<file path="config.mk">
export PLATFORM = ihp-sg13g2
export DESIGN_NAME = seq_decimalizer
export DESIGN_NICKNAME = d
export VERILOG_FILES = /design/src/rtl/seq_decimalizer_pkg.sv /design/src/rtl/bcd_add3_digit.sv /design/src/rtl/seq_decimalizer.sv
export SDC_FILE = /design/constraint.sdc
export NUM_CORES = 1
export LEC_CHECK = 0
export BUFFER_PORTS_ARGS = -buffer_cell sg13g2_buf_4
export CAP_MARGIN = 10
export CORE_MARGIN = 24
export CORE_UTILIZATION = 60
export CTS_CLUSTER_SIZE = 7
export DETAILED_ROUTE_END_ITERATION = 12
export PLACE_DENSITY = 0.8
export SYNTH_ARGS = -nofsm -noshare
export SYNTH_HDL_FRONTEND = slang
export SYNTH_HIERARCHICAL = 1
export SYNTH_SLANG_ARGS = --single-unit
</file>
<file path="constraint.sdc">
create_clock -name clk -period 2.55 [get_ports clk]
set_input_delay 0.1275 -clock clk [delete_from_list [all_inputs] [get_ports clk]]
set_output_delay 0.1275 -clock clk [all_outputs]
set_load 0.1 [all_outputs]
</file>
<file path="src/rtl/seq_decimalizer_pkg.sv">
// Shared types and constants for the sequential binary-to-BCD converter.
// Digit-length constants size the decimal fields handed to the character renderer.
package seq_decimalizer_pkg;

    typedef logic [3:0] bcd_digit_t;

    typedef enum logic [1:0] {
        StIdle,
        StShift,
        StFinish
    } dec_state_e;

    localparam int unsigned DEC_MAX_DIGITS = 5;

    // Per-field digit lengths; each is a legal DIGITS value for seq_decimalizer.
    localparam int unsigned LEN_OPTION    = 2;
    localparam int unsigned LEN_GUESS     = 3;
    localparam int unsigned LEN_HIGHSCORE = 4;

endpackage

</file>
<file path="src/rtl/bcd_add3_digit.sv">
// Double-dabble correction cell: a BCD digit of 5 or more gets 3 added before the shift.
module bcd_add3_digit
    import seq_decimalizer_pkg::*;
(
    input  bcd_digit_t din,
    output bcd_digit_t dout
);

    assign dout = (din >= 4'd5) ? din + 4'd3 : din;

endmodule

</file>
<file path="src/rtl/seq_decimalizer.sv">
// Sequential shift-and-add-3 binary-to-BCD converter with start/busy/done handshake,
// overflow reporting and leading-zero blanking mask.
module seq_decimalizer
    import seq_decimalizer_pkg::*;
#(
    parameter int unsigned W_IN          = 11,
    parameter int unsigned DIGITS        = 4,
    parameter bit          BLANK_LEADING = 1'b1
) (
    input  logic                   clk,
    input  logic                   rst_n,
    input  logic                   start,
    input  logic [W_IN-1:0]        value,
    output logic                   busy,
    output logic                   done,
    output logic [DIGITS-1:0][3:0] digits,
    output logic [DIGITS-1:0]      digit_shown,
    output logic                   overflow
);

    localparam int unsigned CW = $clog2(W_IN + 1);
    localparam int unsigned AW = 4 * DIGITS;
    localparam logic [CW-1:0] CntOne  = CW'(1);
    localparam logic [CW-1:0] CntLoad = CW'(W_IN);

    dec_state_e state_q, state_d;

    logic [W_IN-1:0]          shift_q;
    bcd_digit_t [DIGITS-1:0]  bcd_q;
    bcd_digit_t [DIGITS-1:0]  corr;
    logic [CW-1:0]            cnt_q;
    logic                     ovf_acc_q;
    logic [AW+W_IN-1:0]       shifted;

    bcd_digit_t [DIGITS-1:0]  digits_q;
    logic [DIGITS-1:0]        shown_q, shown_d;
    logic                     ovf_q;
    logic                     done_q;
    logic                     seen;

    for (genvar g = 0; g < DIGITS; g++) begin : g_add3
        bcd_add3_digit u_add3 (
            .din  (bcd_q[g]),
            .dout (corr[g])
        );
    end

    assign shifted = {corr, shift_q} << 1;

    always_ff @(posedge clk) begin
        if (!rst_n) begin
            state_q <= StIdle;
        end else begin
            state_q <= state_d;
        end
    end

    always_comb begin
        state_d = state_q;
        unique case (state_q)
            StIdle:   if (start) state_d = StShift;
            StShift:  if (cnt_q == CntOne) state_d = StFinish;
            StFinish: state_d = StIdle;
            default:  state_d = StIdle;
        endcase
    end

    always_comb begin
        busy = (state_q != StIdle);
    end

    // Digit i is drawn once any digit at or above it is nonzero; units always drawn.
    always_comb begin
        seen    = 1'b0;
        shown_d = '1;
        if (BLANK_LEADING) begin
            for (int i = DIGITS - 1; i >= 0; i--) begin
                seen       = seen | (bcd_q[i] != 4'd0);
                shown_d[i] = seen;
            end
            shown_d[0] = 1'b1;
        end
    end

    always_ff @(posedge clk) begin
        if (!rst_n) begin
            shift_q   <= '0;
            bcd_q     <= '0;
            cnt_q     <= '0;
            ovf_acc_q <= 1'b0;
            digits_q  <= '0;
            shown_q   <= DIGITS'(1);
            ovf_q     <= 1'b0;
            done_q    <= 1'b0;
        end else begin
            done_q <= (state_q == StFinish);
            unique case (state_q)
                StIdle: begin
                    if (start) begin
                        shift_q   <= value;
                        bcd_q     <= '0;
                        cnt_q     <= CntLoad;
                        ovf_acc_q <= 1'b0;
                    end
                end
                StShift: begin
                    {bcd_q, shift_q} <= shifted;
                    cnt_q            <= cnt_q - CntOne;
                    // A corrected top digit >= 8 carries out of the accumulator.
                    ovf_acc_q        <= ovf_acc_q | corr[DIGITS-1][3];
                end
                StFinish: begin
                    digits_q <= bcd_q;
                    shown_q  <= shown_d;
                    ovf_q    <= ovf_acc_q;
                end
                default: ;
            endcase
        end
    end

    assign done        = done_q;
    assign digits      = digits_q;
    assign digit_shown = shown_q;
    assign overflow    = ovf_q;

endmodule

</file>
=== After elaboration in Yosys (flattened, before gate mapping) ===
Cells that the tools add are included.

* $lt $le $gt $ge: 4
* Equality and inequality tests: 5
* Multiplexer cells: 15
* $add $sub $neg: 5
* Bitwise logic cells: 3
* Reductions and logical operators: 8

{| class="wikitable"
|+ Operators with widths
! cell !! count
|-
| 16-bit case mux with 2 select lines || 1
|-
| 11-bit case mux with 2 select lines || 1
|-
| 4-bit two-way mux || 5
|-
| 4-bit by 2-bit adder with 4-bit output, second input constant || 4
|-
| 4-bit by 3-bit greater-or-equal comparator with 1-bit output, second input constant || 4
|-
| 16-bit two-way mux || 1
|-
| 4-bit nonzero test || 3
|-
| 11-bit two-way mux || 1
|-
| 4-bit case mux with 2 select lines || 1
|-
| 4-bit by 1-bit equality test with 1-bit output, second input constant || 1
|-
| 2-bit two-way mux || 2
|-
| 2-bit inequality test, second input constant || 2
|-
| 2-bit case mux with 2 select lines || 1
|-
| 2-bit AND reduction || 2
|-
| 2-bit nonzero test || 2
|-
| 4-bit by 1-bit subtractor with 4-bit output, second input constant || 1
|-
| 1-bit OR || 3
|-
| 2-bit by 1-bit equality test with 1-bit output, second input constant || 1
|-
| 2-bit equality test, second input constant || 1
|-
| 2-bit logical NOT || 1
|-
| 1-bit case mux with 2 select lines || 1
|-
| 1-bit two-way mux || 1
|}

* Logic and storage cells: 55
* Input port bits: 14
* Flip-flop bits (word level): 55
* Output and inout bits: 23

=== Depth between registers and ports, before layout ===
Gate-level depths: netlist of the first run.

* Word-level depth: 4
* Gate-level depth with buffers: 6
* Mapped depth without buffers: 5

=== Cells and area by module ===
The synthesis of the first run kept the hierarchy.

{| class="wikitable"
|+ By module, submodules not included
! module !! cells an instance !! times used !! sequential area each (um^2) !! area each (um^2)
|-
| seq_decimalizer || 231 || 1 || 2694.4 || 4530.5
|-
| bcd_add3_digit || 13 || 4 || 0.0 || 143.3
|}

=== Worst setup path after synthesis of the first run ===
Ideal clock, no wire load.

* Kind: reg-to-reg
* Start: reg state_q[1]
* End: reg digits_q, in the netlist digits[10]
* Library setup time: 0.117 ns
* Arrival time: 0.787 ns
* Buffers on the path: 1
* Required time: 2.433 ns
* Stages on the path, launching flop included: 6
* Path slack: 1.646 ns
* Clock period less this slack: 0.904 ns
* Cells stage by stage: dfrbpq_1 -> inv_2 -> nor2_2 -> buf_2 -> mux2_1 -> and2_1

* Cells in the longest elaborated chain, start to end: 1

{| class="wikitable"
|+ Ends and longest elaborated chain
! element !! RTL line !! RTL
|-
| from (decl) || seq_decimalizer.sv:26 || <nowiki>dec_state_e state_q, state_d;</nowiki>
|-
| from (signal assigned) || seq_decimalizer.sv:52 || <nowiki>state_q <= StIdle;</nowiki>
|-
| from (signal assigned) || seq_decimalizer.sv:54 || <nowiki>state_q <= state_d;</nowiki>
|-
| 2-bit equality test || seq_decimalizer.sv:97 || <nowiki>unique case (state_q)</nowiki>
|-
| to (signal assigned) || seq_decimalizer.sv:113 || <nowiki>digits_q <= bcd_q;</nowiki>
|-
| to (decl) || seq_decimalizer.sv:35 || <nowiki>bcd_digit_t [DIGITS-1:0] digits_q;</nowiki>
|}

Every way passes these cells.
A chain may end at the register's enable or synchronous reset.

=== Final worst setup path of the first run ===
* Start: reg state_q[0]
* End: reg bcd_q[8] in the netlist's numbering

* Cells in the longest elaborated chain, start to end: 3
* Elaborated cells on any way between the ends: 6
* Those cells by class: eq/ne: 2; mux: 1; reduce/logical: 3

{| class="wikitable"
|+ Ends and longest elaborated chain
! element !! RTL line !! RTL
|-
| 2-bit by 1-bit equality test with 1-bit output / 2-bit logical NOT (equally long branches) || seq_decimalizer.sv:97 ||
|-
| 2-bit nonzero test (no line) / 2-bit inequality test (equally long branches) || -- ||
|-
| 2-bit AND reduction (no line) || -- ||
|-
| to (signal assigned) || seq_decimalizer.sv:107 || <nowiki>{bcd_q, shift_q} <= shifted;</nowiki>
|-
| to (decl) || seq_decimalizer.sv:29 || <nowiki>bcd_digit_t [DIGITS-1:0] bcd_q;</nowiki>
|}

Several ways; a longest one is shown, not always the timed one.

==> impl_metrics.csv, run 1 <==
group,metric,value,unit
pwr,fraction_of_power_consumed_by_the_clock_network,18.7,%
synthesis,netlist-cell-type-count,27,
global_route,grtUsageTotal,5.90,%
synthesis,yosysSeqAreaShare,52.8,%
route,route.detailed.wl_per_inst,20.9,µm
route,drt_pass1_iterations,4,
worst_setup_path,worstPathCellList,"buf_1, o21ai_1, and2_1, buf_1, buf_1, a21o_1",
timing,tightestPinTransition,278,ps
floorplan,fp.coreArea,8010,µm²
worst_setup_path,worst_path_dominant_cell_family,"buffers and inverters",
route,routed_wirelength,8180,µm
floorplan,fp-row-count,23,
synthesis,yosys.area.top_type,"dfrbpq_1",
synthesis,synth.avg_cell_area,18.0,µm²
worst_setup_path,critical_path.endpoint,"bcd_q[8]$_SDFFE_PN0P_",
global_route,first_global_vias,2147,
timing,timing.clock.skew,7.75,ps
floorplan,initial_core_utilization,63.7,%
min_path,timing.hold.worst.class,"in -> reg",
route,drtIter0Drc,106,
timing,setup-tns-final,0,ps
pwr,vdd.ir_drop.worst,2.19,mV
cts,htree_num_levels,3,
timing,fin_crit,1440,ps
route,total_via_count_after_detailed_routing,2091,
worst_setup_path,cpMaxStageDelayCell,"o21ai_1",
route,detailed_route_vias_per_instance,5.35,
worst_setup_path,timing.critical_path.required,2650,ps
worst_setup_path,reg2reg_setup_slack,1110,ps
global_route,gr-usage-metal4,0,%
pwr,net-switching-power,252,µW
cts,ctsResizeCount,0,
cts,ctsLongestPathBuffers,2,
timing,clock.fmax,0.693,GHz
min_path,holdPathStages,3,
run_status,outcome,"complete, no violations",
cts,tritoncts_num_sinks,55,
pwr,seq_power_share,74.6,%
synthesis,yosysWarningCount,7,
pwr,p_leak,0.147,µW
cts,clkTransAtPathRegs,50,ps
route,drc,0,
cells_and_area,fin_util,76.7,%
worst_setup_path,critPathMostFrequentCell,"buf_1",
worst_setup_path,worst_setup_path_end_kind,"flip-flop",
global_route,metal3_usage,8.68,%
synthesis,ys_top_cells_by_area,"dfrbpq_1 53%, mux2_1 7.8%, and2_1 7.1%",
global_route,grt_max_degree,9,
timing,slew_viol_final,0,
pwr,switching_share,15.6,%
timing,final_hold_violations,0,
cts,post_cts_repair_timing_setup_buffer_count,0,
synthesis,post-synth-top-area-fraction,52.8,%
cts,clock_latency,220,ps
timing,fanout_violations,0,
global_route,gr-usage-metal2,15.8,%
worst_setup_path,worst-endpoint-arrival,1550,ps
cts,clk_root_buf,"buf_4",
timing,rsz0062_at_grt,"false",
worst_setup_path,crit_path_max_incr_delay,280,ps
placed_design,numPlacedInstances,381,
job,max_cap_viols,0,
floorplan,pin_count,37,
cells_and_area,final_layout_size_suffix_gt1_share,14.1,%
cts,postCtsHoldBufs,0,
synthesis,netlist_area,5100,µm²
worst_setup_path,rr_worst_depth,6,
floorplan,die_height,140,µm
global_route,grt_antenna_before_repair,0,
timing,hold_slack,64.4,ps
cts,cts_tree,"done",
worst_setup_path,worstSetupStartpoint,"state_q[0]$_SDFFE_PN0P_",
cells_and_area,instances_no_fill,391,
placed_design,dp_hpwl,6400,µm
timing,report.final.setup_viol,0,
worst_setup_path,maximum_net_fanout_on_the_critical_path,8,
worst_setup_path,timing.critical_path.from_type,"flip-flop",
cells_and_area,antenna_cells_inserted,0,
pwr,power.density_cell_area,263,nW/µm²
timing,post-route-period-util,56.6,%
cells_and_area,layout.nets,406,
worst_setup_path,critical_path_buf_inv_count,3,
worst_setup_path,endpoint_of_the_worst_slack_reg_to_reg_timing_path,"bcd_q[8]$_SDFFE_PN0P_",
worst_setup_path,cell_depth_of_the_worst_setup_path,6,
synthesis,postSynthRegisterBits,55,
floorplan,die-area,19700,µm²
global_route,grt_pass1_wl,13300,µm
cts,tritoncts.num_buffers,9,
pwr,power.internal,1360,µW
synthesis,synth_cells,283,
worst_setup_path,worst_r2r_startpoint,"state_q[0]$_SDFFE_PN0P_",
floorplan,floorplan.die.width,140,µm
worst_setup_path,crit_path_kind,"reg -> reg",
cells_and_area,flow.area_growth_from_synthesis,20.3,%
route,antenna_violating_nets_post_route,0,
placed_design,place_congestion,0.479,
pwr,power.share.combinational,6.7,%
timing,worst_slew_margin_rel,88.9,%
global_route,globalRoute.totalOverflow,0,
global_route,gr-max-usage-layer,"Metal2",
floorplan,well_tap_count,0,
placed_design,portBuffers,35,
## final cells by class
cell class | instances | area, µm²
Sequential cell | 55 | 2690
Multi-Input combinational cell | 205 | 2190
Fill cell | 381 | 1870
Timing Repair Buffer | 59 | 682
Tie cell | 56 | 406
Clock buffer | 9 | 131
Inverter | 6 | 34.5
Clock inverter | 1 | 5.44
## cell usage after synthesis
cell type   n
and2_1     40
nand3_1     1
xnor2_1     4
dfrbpq_1   55
a22oi_1     5
nor2b_1    11
inv_2       1
buf_2       4
or2_1       1
nand2_1    13
nor2_1     12
nand3b_1    1
tiehi       1
nor4_1      3
buf_4       1
buf_1       8
a21oi_1    26
buf_8       3
a21o_1     22
or2_2       4
mux2_2      4
nor2_2      2
mux2_1     22
nand2b_1    8
nor3_1      2
o21ai_1    24
inv_1       5
## state kept, by name, summed over array words and instances, names as in the netlist
name         flops
overflow         1
done             1
digits          16
ovf_acc_q        1
shift_q         11
cnt_q            4
state_q          2
bcd_q           16
digit_shown      3
## tightest hold or removal path: cells and delay by family
family	cells	cell delay, ps
buffers and inverters	1	60
AOI/OAI and AO/OA	1	50
and+or+nand+nor	1	30
## metal layers
layer / share of wire, % / routed length, µm
Metal4: 2.2 / 179
Metal3: 41 / 3320
Metal5: 0 / 0
Metal2: 57 / 4680
## stage by stage
step	area, µm²	total power [µW]	setup WS [ps]
6_report	6140	1620	1110
5_1_grt	6140	1680	947
4_1_cts	6140	1630	1100
3_5_place_dp	6010	1330	1130
3_3_place_gp	6010	1330	1130
2_1_floorplan	5500	1300	1650
## how the worst min path moves through the flow
stage	startpoint	slack, ps	end
final	value[7]	60	shift_q[7]$_SDFFE_PN0P_
after global routing	value[7]	40	shift_q[7]$_SDFFE_PN0P_
after CTS	value[5]	50	shift_q[5]$_SDFFE_PN0P_
after detailed placement	value[6]	300	shift_q[6]$_SDFFE_PN0P_
after global placement	value[6]	300	shift_q[6]$_SDFFE_PN0P_
after floorplan	value[10]	230	shift_q[10]$_SDFFE_PN0P_
## power by group through the flow
stage	combinational [µW]	clock, µW	sequential [µW]
floorplan	80.0	0	1220
global placement	105	0	1220
detailed placement	106	0	1220
CTS	107	314	1210
global route	121	348	1210
finish	108	302	1210
## layout by cell type (no fill, tap or decap), types with 11 or more instances in the layout
master    netlist  final
buf_4           1     44
mux2_1         22     22
dfrbpq_1       55     55
nor2_1         12     12
a21o_1         22     22
buf_1           8     24
nor2b_1        11     11
a21oi_1        26     26
tiehi           1     56
nand2_1        13     13
o21ai_1        24     24
and2_1         40     40
## logic make-up after synthesis
group	share of synthesized area [%]
flip-flops	52.8
AO/OA/AOI/OAI	15.4
multiplexers	9.39
other	0.142
buffers and inverters	4.19
XOR/XNOR	1.14
AND/OR/NAND/NOR	16.9
Power figures use the tool's default switching activity.
==> run 2, diff against run 1 <==
--- a/config.mk
+++ b/config.mk
@@ -8,10 +8,10 @@
 export BUFFER_PORTS_ARGS = -buffer_cell sg13g2_buf_4
 export CAP_MARGIN = 10
 export CORE_MARGIN = 24
-export CORE_UTILIZATION = 60
+export CORE_UTILIZATION = 52
 export CTS_CLUSTER_SIZE = 7
 export DETAILED_ROUTE_END_ITERATION = 12
-export PLACE_DENSITY = 0.8
+export PLACE_DENSITY = 0.73
 export SYNTH_ARGS = -nofsm -noshare
 export SYNTH_HDL_FRONTEND = slang
 export SYNTH_HIERARCHICAL = 1
==> constraint.sdc (replaced) <==
create_clock -name clk -period 1.25 [get_ports clk]
set_input_delay 0.0625 -clock clk [delete_from_list [all_inputs] [get_ports clk]]
set_output_delay 0.0625 -clock clk [all_outputs]
set_load 0.1 [all_outputs]
==> run 2 against run 1 <==
Compared with the run above:
- maximum frequency rose by 29%
- register-to-register slack got worse by 980 ps
- die area rose by 10%
- combinational power rose by 120%
- sequential power rose by 100%
- non-clock buffer count rose by 12
- power rose by 110%
- cell count rose by 3.1%
- clock skew fell by 3.8 ps
- count of clock-buffer cells in the layout did not move
- sequential cell count did not move
- cell area rose by 2.9%
- largest power group unchanged
- highest routed layer is now Metal5
==> impl_metrics.csv, run 2 (synthesis results as in run 1) <==
group,metric,value,unit
run_status,outcome,"complete, no violations",
timing,report.final.setup_viol,0,
timing,tightestPinTransition,245,ps
placed_design,place_congestion,0.493,
worst_setup_path,maximum_net_fanout_on_the_critical_path,8,
worst_setup_path,worstPathCellList,"inv_2, nor2_2, buf_1, mux2_1, and2_1",
cts,ctsLongestPathBuffers,2,
worst_setup_path,worst-endpoint-arrival,1240,ps
timing,fin_crit,1120,ps
route,routed_wirelength,8510,µm
timing,clock.fmax,0.894,GHz
route,route.detailed.wl_per_inst,21.1,µm
cells_and_area,commonest_cells_after_routing_fill_and_taps_aside,"56 x tiehi, 55 x dfrbpq_1, 44 x buf_4",
global_route,grt_max_degree,9,
floorplan,fp.coreArea,9340,µm²
floorplan,initial_core_utilization,54.6,%
worst_setup_path,crit_path_max_incr_delay,280,ps
floorplan,well_tap_count,0,
route,drtIter0Drc,146,
pwr,net-switching-power,539,µW
worst_setup_path,critical_path_buf_inv_count,2,
pwr,switching_share,16.1,%
floorplan,pin_count,37,
floorplan,die_height,147,µm
timing,worst_slew_margin_rel,90.2,%
route,wl_metal2,5130,µm
floorplan,die-area,21600,µm²
cells_and_area,antenna_cells_inserted,0,
route,total_via_count_after_detailed_routing,2127,
timing,rsz0062_at_grt,"false",
cells_and_area,design_area,6320,µm²
cells_and_area,flow.area_growth_from_synthesis,23.8,%
global_route,grt_pass1_wl,14300,µm
route,drc,0,
global_route,grt_antenna_before_repair,0,
timing,fanout_violations,0,
timing,post-route-period-util,89.5,%
pwr,vdd.ir_drop.worst,4.81,mV
cts,clkTransAtPathRegs,50,ps
pwr,power.density_cell_area,529,nW/µm²
job,max_cap_viols,0,
pwr,p_leak,0.224,µW
cts,htree_num_levels,3,
pwr,seq_power_share,73.8,%
cts,tritoncts_num_sinks,55,
cts,tritoncts.num_buffers,9,
worst_setup_path,worst_setup_path_end_kind,"flip-flop",
global_route,grtUsageTotal,5.83,%
cells_and_area,layout.nets,418,
placed_design,dp_hpwl,6570,µm
route,drt_pass1_iterations,4,
worst_setup_path,worst_path_dominant_cell_family,"flip-flops",
timing,setup-tns-final,0,ps
global_route,first_global_vias,2234,
worst_setup_path,timing.critical_path.from_type,"flip-flop",
worst_setup_path,cpMaxStageDelayCell,"dfrbpq_1",
pwr,fraction_of_power_consumed_by_the_clock_network,19.0,%
pwr,power.internal,2800,µW
route,wl_metal4,119,µm
worst_setup_path,timing.critical_path.required,1370,ps
floorplan,floorplan.die.width,147,µm
pwr,power.share.combinational,7.2,%
cells_and_area,layout_commonest_cell,"tiehi",
route,dr_wl_metal3,3260,µm
cts,cts_tree,"done",
pwr,power,3340,µW
cts,clock_latency,230,ps
cells_and_area,final_layout_size_suffix_gt1_share,14.1,%
placed_design,portBuffers,35,
route,detailed_route_vias_per_instance,5.28,
timing,timing.clock.skew,3.90,ps
floorplan,fp-row-count,25,
worst_setup_path,crit_path_kind,"reg -> reg",
min_path,timing.hold.worst.class,"in -> reg",
timing,slew_viol_final,0,
placed_design,placed_area,6050,µm²
global_route,globalRoute.totalOverflow,0,
route,antenna_violating_nets_post_route,0,
timing,final_hold_violations,0,
cts,ctsResizeCount,0,
cts,clk_root_buf,"buf_4",
==> run 2: changes by cell type in the layout (fill, tap and decap cells not counted) <==
cell | previous run | this run
buf_8 | 0 | 1
buf_2 | 0 | 1
buf_1 | 24 | 26
dlygate4sd3_1 | 0 | 8
==> run 2: stage by stage <==
step	util [%]	hold slack [ps]	worst slack (ps)	instances
global route	67.6	5.08	36.1	403
global placement	64.8	231	180	385
detailed placement	64.8	237	135	385
floorplan	-	164	346	338
CTS	67.5	3.63	126	402
finish	67.6	14.3	131	403
==> run 2: worst register-to-register path: stages, from the launching register on <==
cell	delay [ps]
dfrbpq_1	280
inv_2	90
nor2_2	200
buf_1	190
mux2_1	190
and2_1	80
==> run 2: area by class of cell <==
class / count / area, µm²
clock inverter: 1 / 5.44
multi-input combinational: 205 / 2190
fill: 469 / 3020
timing repair buffer: 71 / 860
clock buffer: 9 / 131
sequential: 55 / 2690
inverter: 6 / 34.5
tie: 56 / 406
==> run 2: metal layers <==
metal	track usage (%)	share of wire [%]	up-vias
Metal1	-	-	1191
Metal2	16.2	60	909
Metal5	0	0.012	-
Metal4	0	1.4	2
Metal3	8.08	38	25
==> run 2: repair_timing <==
action / 4_1_cts / 5_1_grt
hold endpoints to repair: 7 / 1
hold buffers: 7 / 1
setup buffers: 0 / 0
==> run 2: worst paths after layout <==
check,start,to,slack (ps),cells past startpoint
hold reg to reg,shift_q[9]$_SDFFE_PN0P_,shift_q[9]$_SDFFE_PN0P_,340,2
setup reg to reg,state_q[1]$_SDFFE_PN0P_,digits[6]$_SDFFE_PN0P_,130,5
setup / recovery,state_q[1]$_SDFFE_PN0P_,digits[6]$_SDFFE_PN0P_,130,5
hold / removal,value[2],shift_q[2]$_SDFFE_PN0P_,10,3
==> run 2: power by group through the flow <==
| stage | Clock (µW) | Combinational [µW] | Sequential, µW |
|---|---|---|---|
| floorplan | 0 | 163 | 2490 |
| global placement | 0 | 218 | 2500 |
| detailed placement | 0 | 222 | 2500 |
| CTS | 657 | 236 | 2460 |
| global route | 726 | 272 | 2460 |
| finish | 634 | 242 | 2460 |
==> run 3, diff against run 2 <==
--- a/config.mk
+++ b/config.mk
@@ -7,11 +7,11 @@
 export LEC_CHECK = 0
 export BUFFER_PORTS_ARGS = -buffer_cell sg13g2_buf_4
 export CAP_MARGIN = 10
-export CORE_MARGIN = 24
-export CORE_UTILIZATION = 52
+export CORE_MARGIN = 20
+export CORE_UTILIZATION = 58
 export CTS_CLUSTER_SIZE = 7
 export DETAILED_ROUTE_END_ITERATION = 12
-export PLACE_DENSITY = 0.73
+export PLACE_DENSITY = 0.78
 export SYNTH_ARGS = -nofsm -noshare
 export SYNTH_HDL_FRONTEND = slang
 export SYNTH_HIERARCHICAL = 1
==> constraint.sdc (replaced) <==
create_clock -name clk -period 1.08 [get_ports clk]
set_input_delay 0.054 -clock clk [delete_from_list [all_inputs] [get_ports clk]]
set_output_delay 0.054 -clock clk [all_outputs]
set_load 0.1 [all_outputs]
==> run 3 against run 2 <==
Compared with the run above:
- maximum frequency rose by 13%
- sequential share of layout area fell by 0.30 points
- register-to-register slack got worse by 40 ps
- largest power group unchanged
==> impl_metrics.csv, run 3 (synthesis results as in run 1) <==
group,metric,value,unit
worst_setup_path,worst-endpoint-arrival,1100,ps
global_route,first_global_vias,2232,
worst_setup_path,timing.critical_path.required,1190,ps
route,drt_pass1_iterations,4,
floorplan,initial_core_utilization,60.1,%
cts,cts_tree,"done",
cells_and_area,commonest_cells_after_routing_fill_and_taps_aside,"56 x tiehi, 54 x dfrbpq_1, 45 x buf_4",
route,total_via_count_after_detailed_routing,2172,
timing,final_hold_violations,0,
global_route,grt_pass1_wl,13100,µm
pwr,vdd.ir_drop.worst,4.97,mV
worst_setup_path,cpMaxStageDelayCell,"dfrbpq_1",
timing,worst_slew_margin_rel,92.2,%
worst_setup_path,worstPathCellList,"nor2b_1, and2_1, buf_2, and2_1, a21o_1",
worst_setup_path,worst_path_dominant_cell_family,"simple AND/OR/NAND/NOR gates",
cells_and_area,fillCellCount,398,
pwr,power,3850,µW
cts,clk_root_buf,"buf_4",
worst_setup_path,worst_setup_path_end_kind,"flip-flop",
cells_and_area,flow.area_growth_from_synthesis,24.8,%
route,route.detailed.wl_per_inst,19.7,µm
cts,tritoncts_num_sinks,55,
floorplan,floorplan.die.width,134,µm
cells_and_area,layout.nets,422,
worst_setup_path,critPathMostFrequentCell,"and2_1",
timing,rsz0062_at_grt,"false",
timing,setup-tns-final,0,ps
worst_setup_path,crit_path_max_incr_delay,260,ps
global_route,grt_antenna_before_repair,0,
timing,timing.clock.skew,4.62,ps
route,dr_wl_metal3,3310,µm
timing,fanout_violations,0,
timing,report.final.setup_viol,0,
timing,tightestPinTransition,195,ps
cts,tritoncts.num_buffers,9,
placed_design,portBuffers,35,
worst_setup_path,timing.critical_path.from_type,"flip-flop",
route,routed_wirelength,8030,µm
timing,post-route-period-util,91.5,%
timing,fin_crit,988,ps
job,max_cap_viols,0,
cts,clock_latency,230,ps
timing,post_route_setup_slack,92.1,ps
timing,slew_viol_final,0,
floorplan,fp.coreArea,8490,µm²
placed_design,place_congestion,0.494,
run_status,outcome,"complete, no violations",
route,drtIter0Drc,123,
floorplan,well_tap_count,0,
route,top_layer,"Metal4",
cells_and_area,antenna_cells_inserted,0,
cts,ctsLongestPathBuffers,2,
placed_design,numPlacedInstances,387,
global_route,grtUsageTotal,6.40,%
global_route,grt_max_degree,9,
pwr,power.density_cell_area,605,nW/µm²
cells_and_area,instances_no_fill,407,
min_path,timing.hold.worst.class,"in -> reg",
floorplan,die-area,17900,µm²
floorplan,fp-row-count,24,
route,wl_metal2,4590,µm
cells_and_area,final_layout_size_suffix_gt1_share,15.5,%
cts,post_cts_repair_timing_setup_buffer_count,0,
route,detailed_route_vias_per_instance,5.34,
placed_design,pre_cts_ws,35.8,ps
cts,htree_num_levels,3,
placed_design,dp_hpwl,6140,µm
worst_setup_path,crit_path_kind,"reg -> reg",
cts,clkTransAtPathRegs,50,ps
route,antenna_violating_nets_post_route,0,
worst_setup_path,maximum_net_fanout_on_the_critical_path,8,
floorplan,die_height,134,µm
floorplan,pin_count,37,
route,drc,0,
worst_setup_path,critical_path_buf_inv_count,1,
global_route,globalRoute.totalOverflow,0,
cells_and_area,layout_commonest_cell,"tiehi",
pwr,p_leak,0.170,µW
timing,clock.fmax,1.01,GHz
route,wl_metal4,129,µm
## run 3: cell types whose count changed in the layout (fill, tap and decap cells not counted), sizes merged
| cell | previous run | this run |
|---|---|---|
| buf | 72 | 74 |
| dlygate4sd3 | 8 | 10 |
## run 3: per-layer routing
metal / up-vias / global-route usage, %
Metal5: - / 0
Metal4: 0 / 0
Metal3: 34 / 9.03
Metal2: 931 / 17.7
Metal1: 1207 / -
## run 3: power by group
group          internal, µW  switching (µW)
Clock                   310             407
Sequential             2820            31.6
Combinational           120             165
## run 3: worst paths after layout
check,from,end,slack [ps],cells past startpoint
setup / recovery,state_q[0]$_SDFFE_PN0P_,bcd_q[14]$_SDFFE_PN0P_,90,5
hold / removal,value[0],shift_q[0]$_SDFFE_PN0P_,90,5
setup reg to reg,state_q[0]$_SDFFE_PN0P_,bcd_q[14]$_SDFFE_PN0P_,90,5
hold reg to reg,ovf_acc_q$_SDFFE_PN0P_,ovf_acc_q$_SDFFE_PN0P_,340,2
## run 3: layout make-up
type                       count  area [µm²]  area share [%]
clock buffer                   9         131            2.05
clock inverter                 1        5.44          0.0855
inverter                       6        34.5           0.541
multi-input combinational    205        2190            34.4
sequential                    55        2700            42.3
tie                           56         406            6.38
timing repair buffer          75         907            14.2
## run 3: tightest hold or removal path, stage by stage
cell and delay (ps):
buf_4 60, nand3b_1 40, a21oi_1 60, a21oi_1 50, nor2b_1 30
## run 3: repair_timing
| action | 4_1_cts | 5_1_grt |
|---|---|---|
| hold endpoints to repair | 9 | 1 |
| hold buffers | 9 | 1 |
| endpoints found under the setup margin | 0 | 30 |
| resized for setup | 0 | 4 |
## run 3: stage by stage
| stage | hold WS (ps) | util [%] | instance area, µm² |
|---|---|---|---|
| floorplan | 156 | - | 5500 |
| global placement | 225 | 71.3 | 6060 |
| finish | 91.0 | 75.0 | 6370 |
| global route | 88.8 | 75.0 | 6370 |
| detailed placement | 225 | 71.3 | 6060 |
| CTS | 3.74 | 74.7 | 6340 |
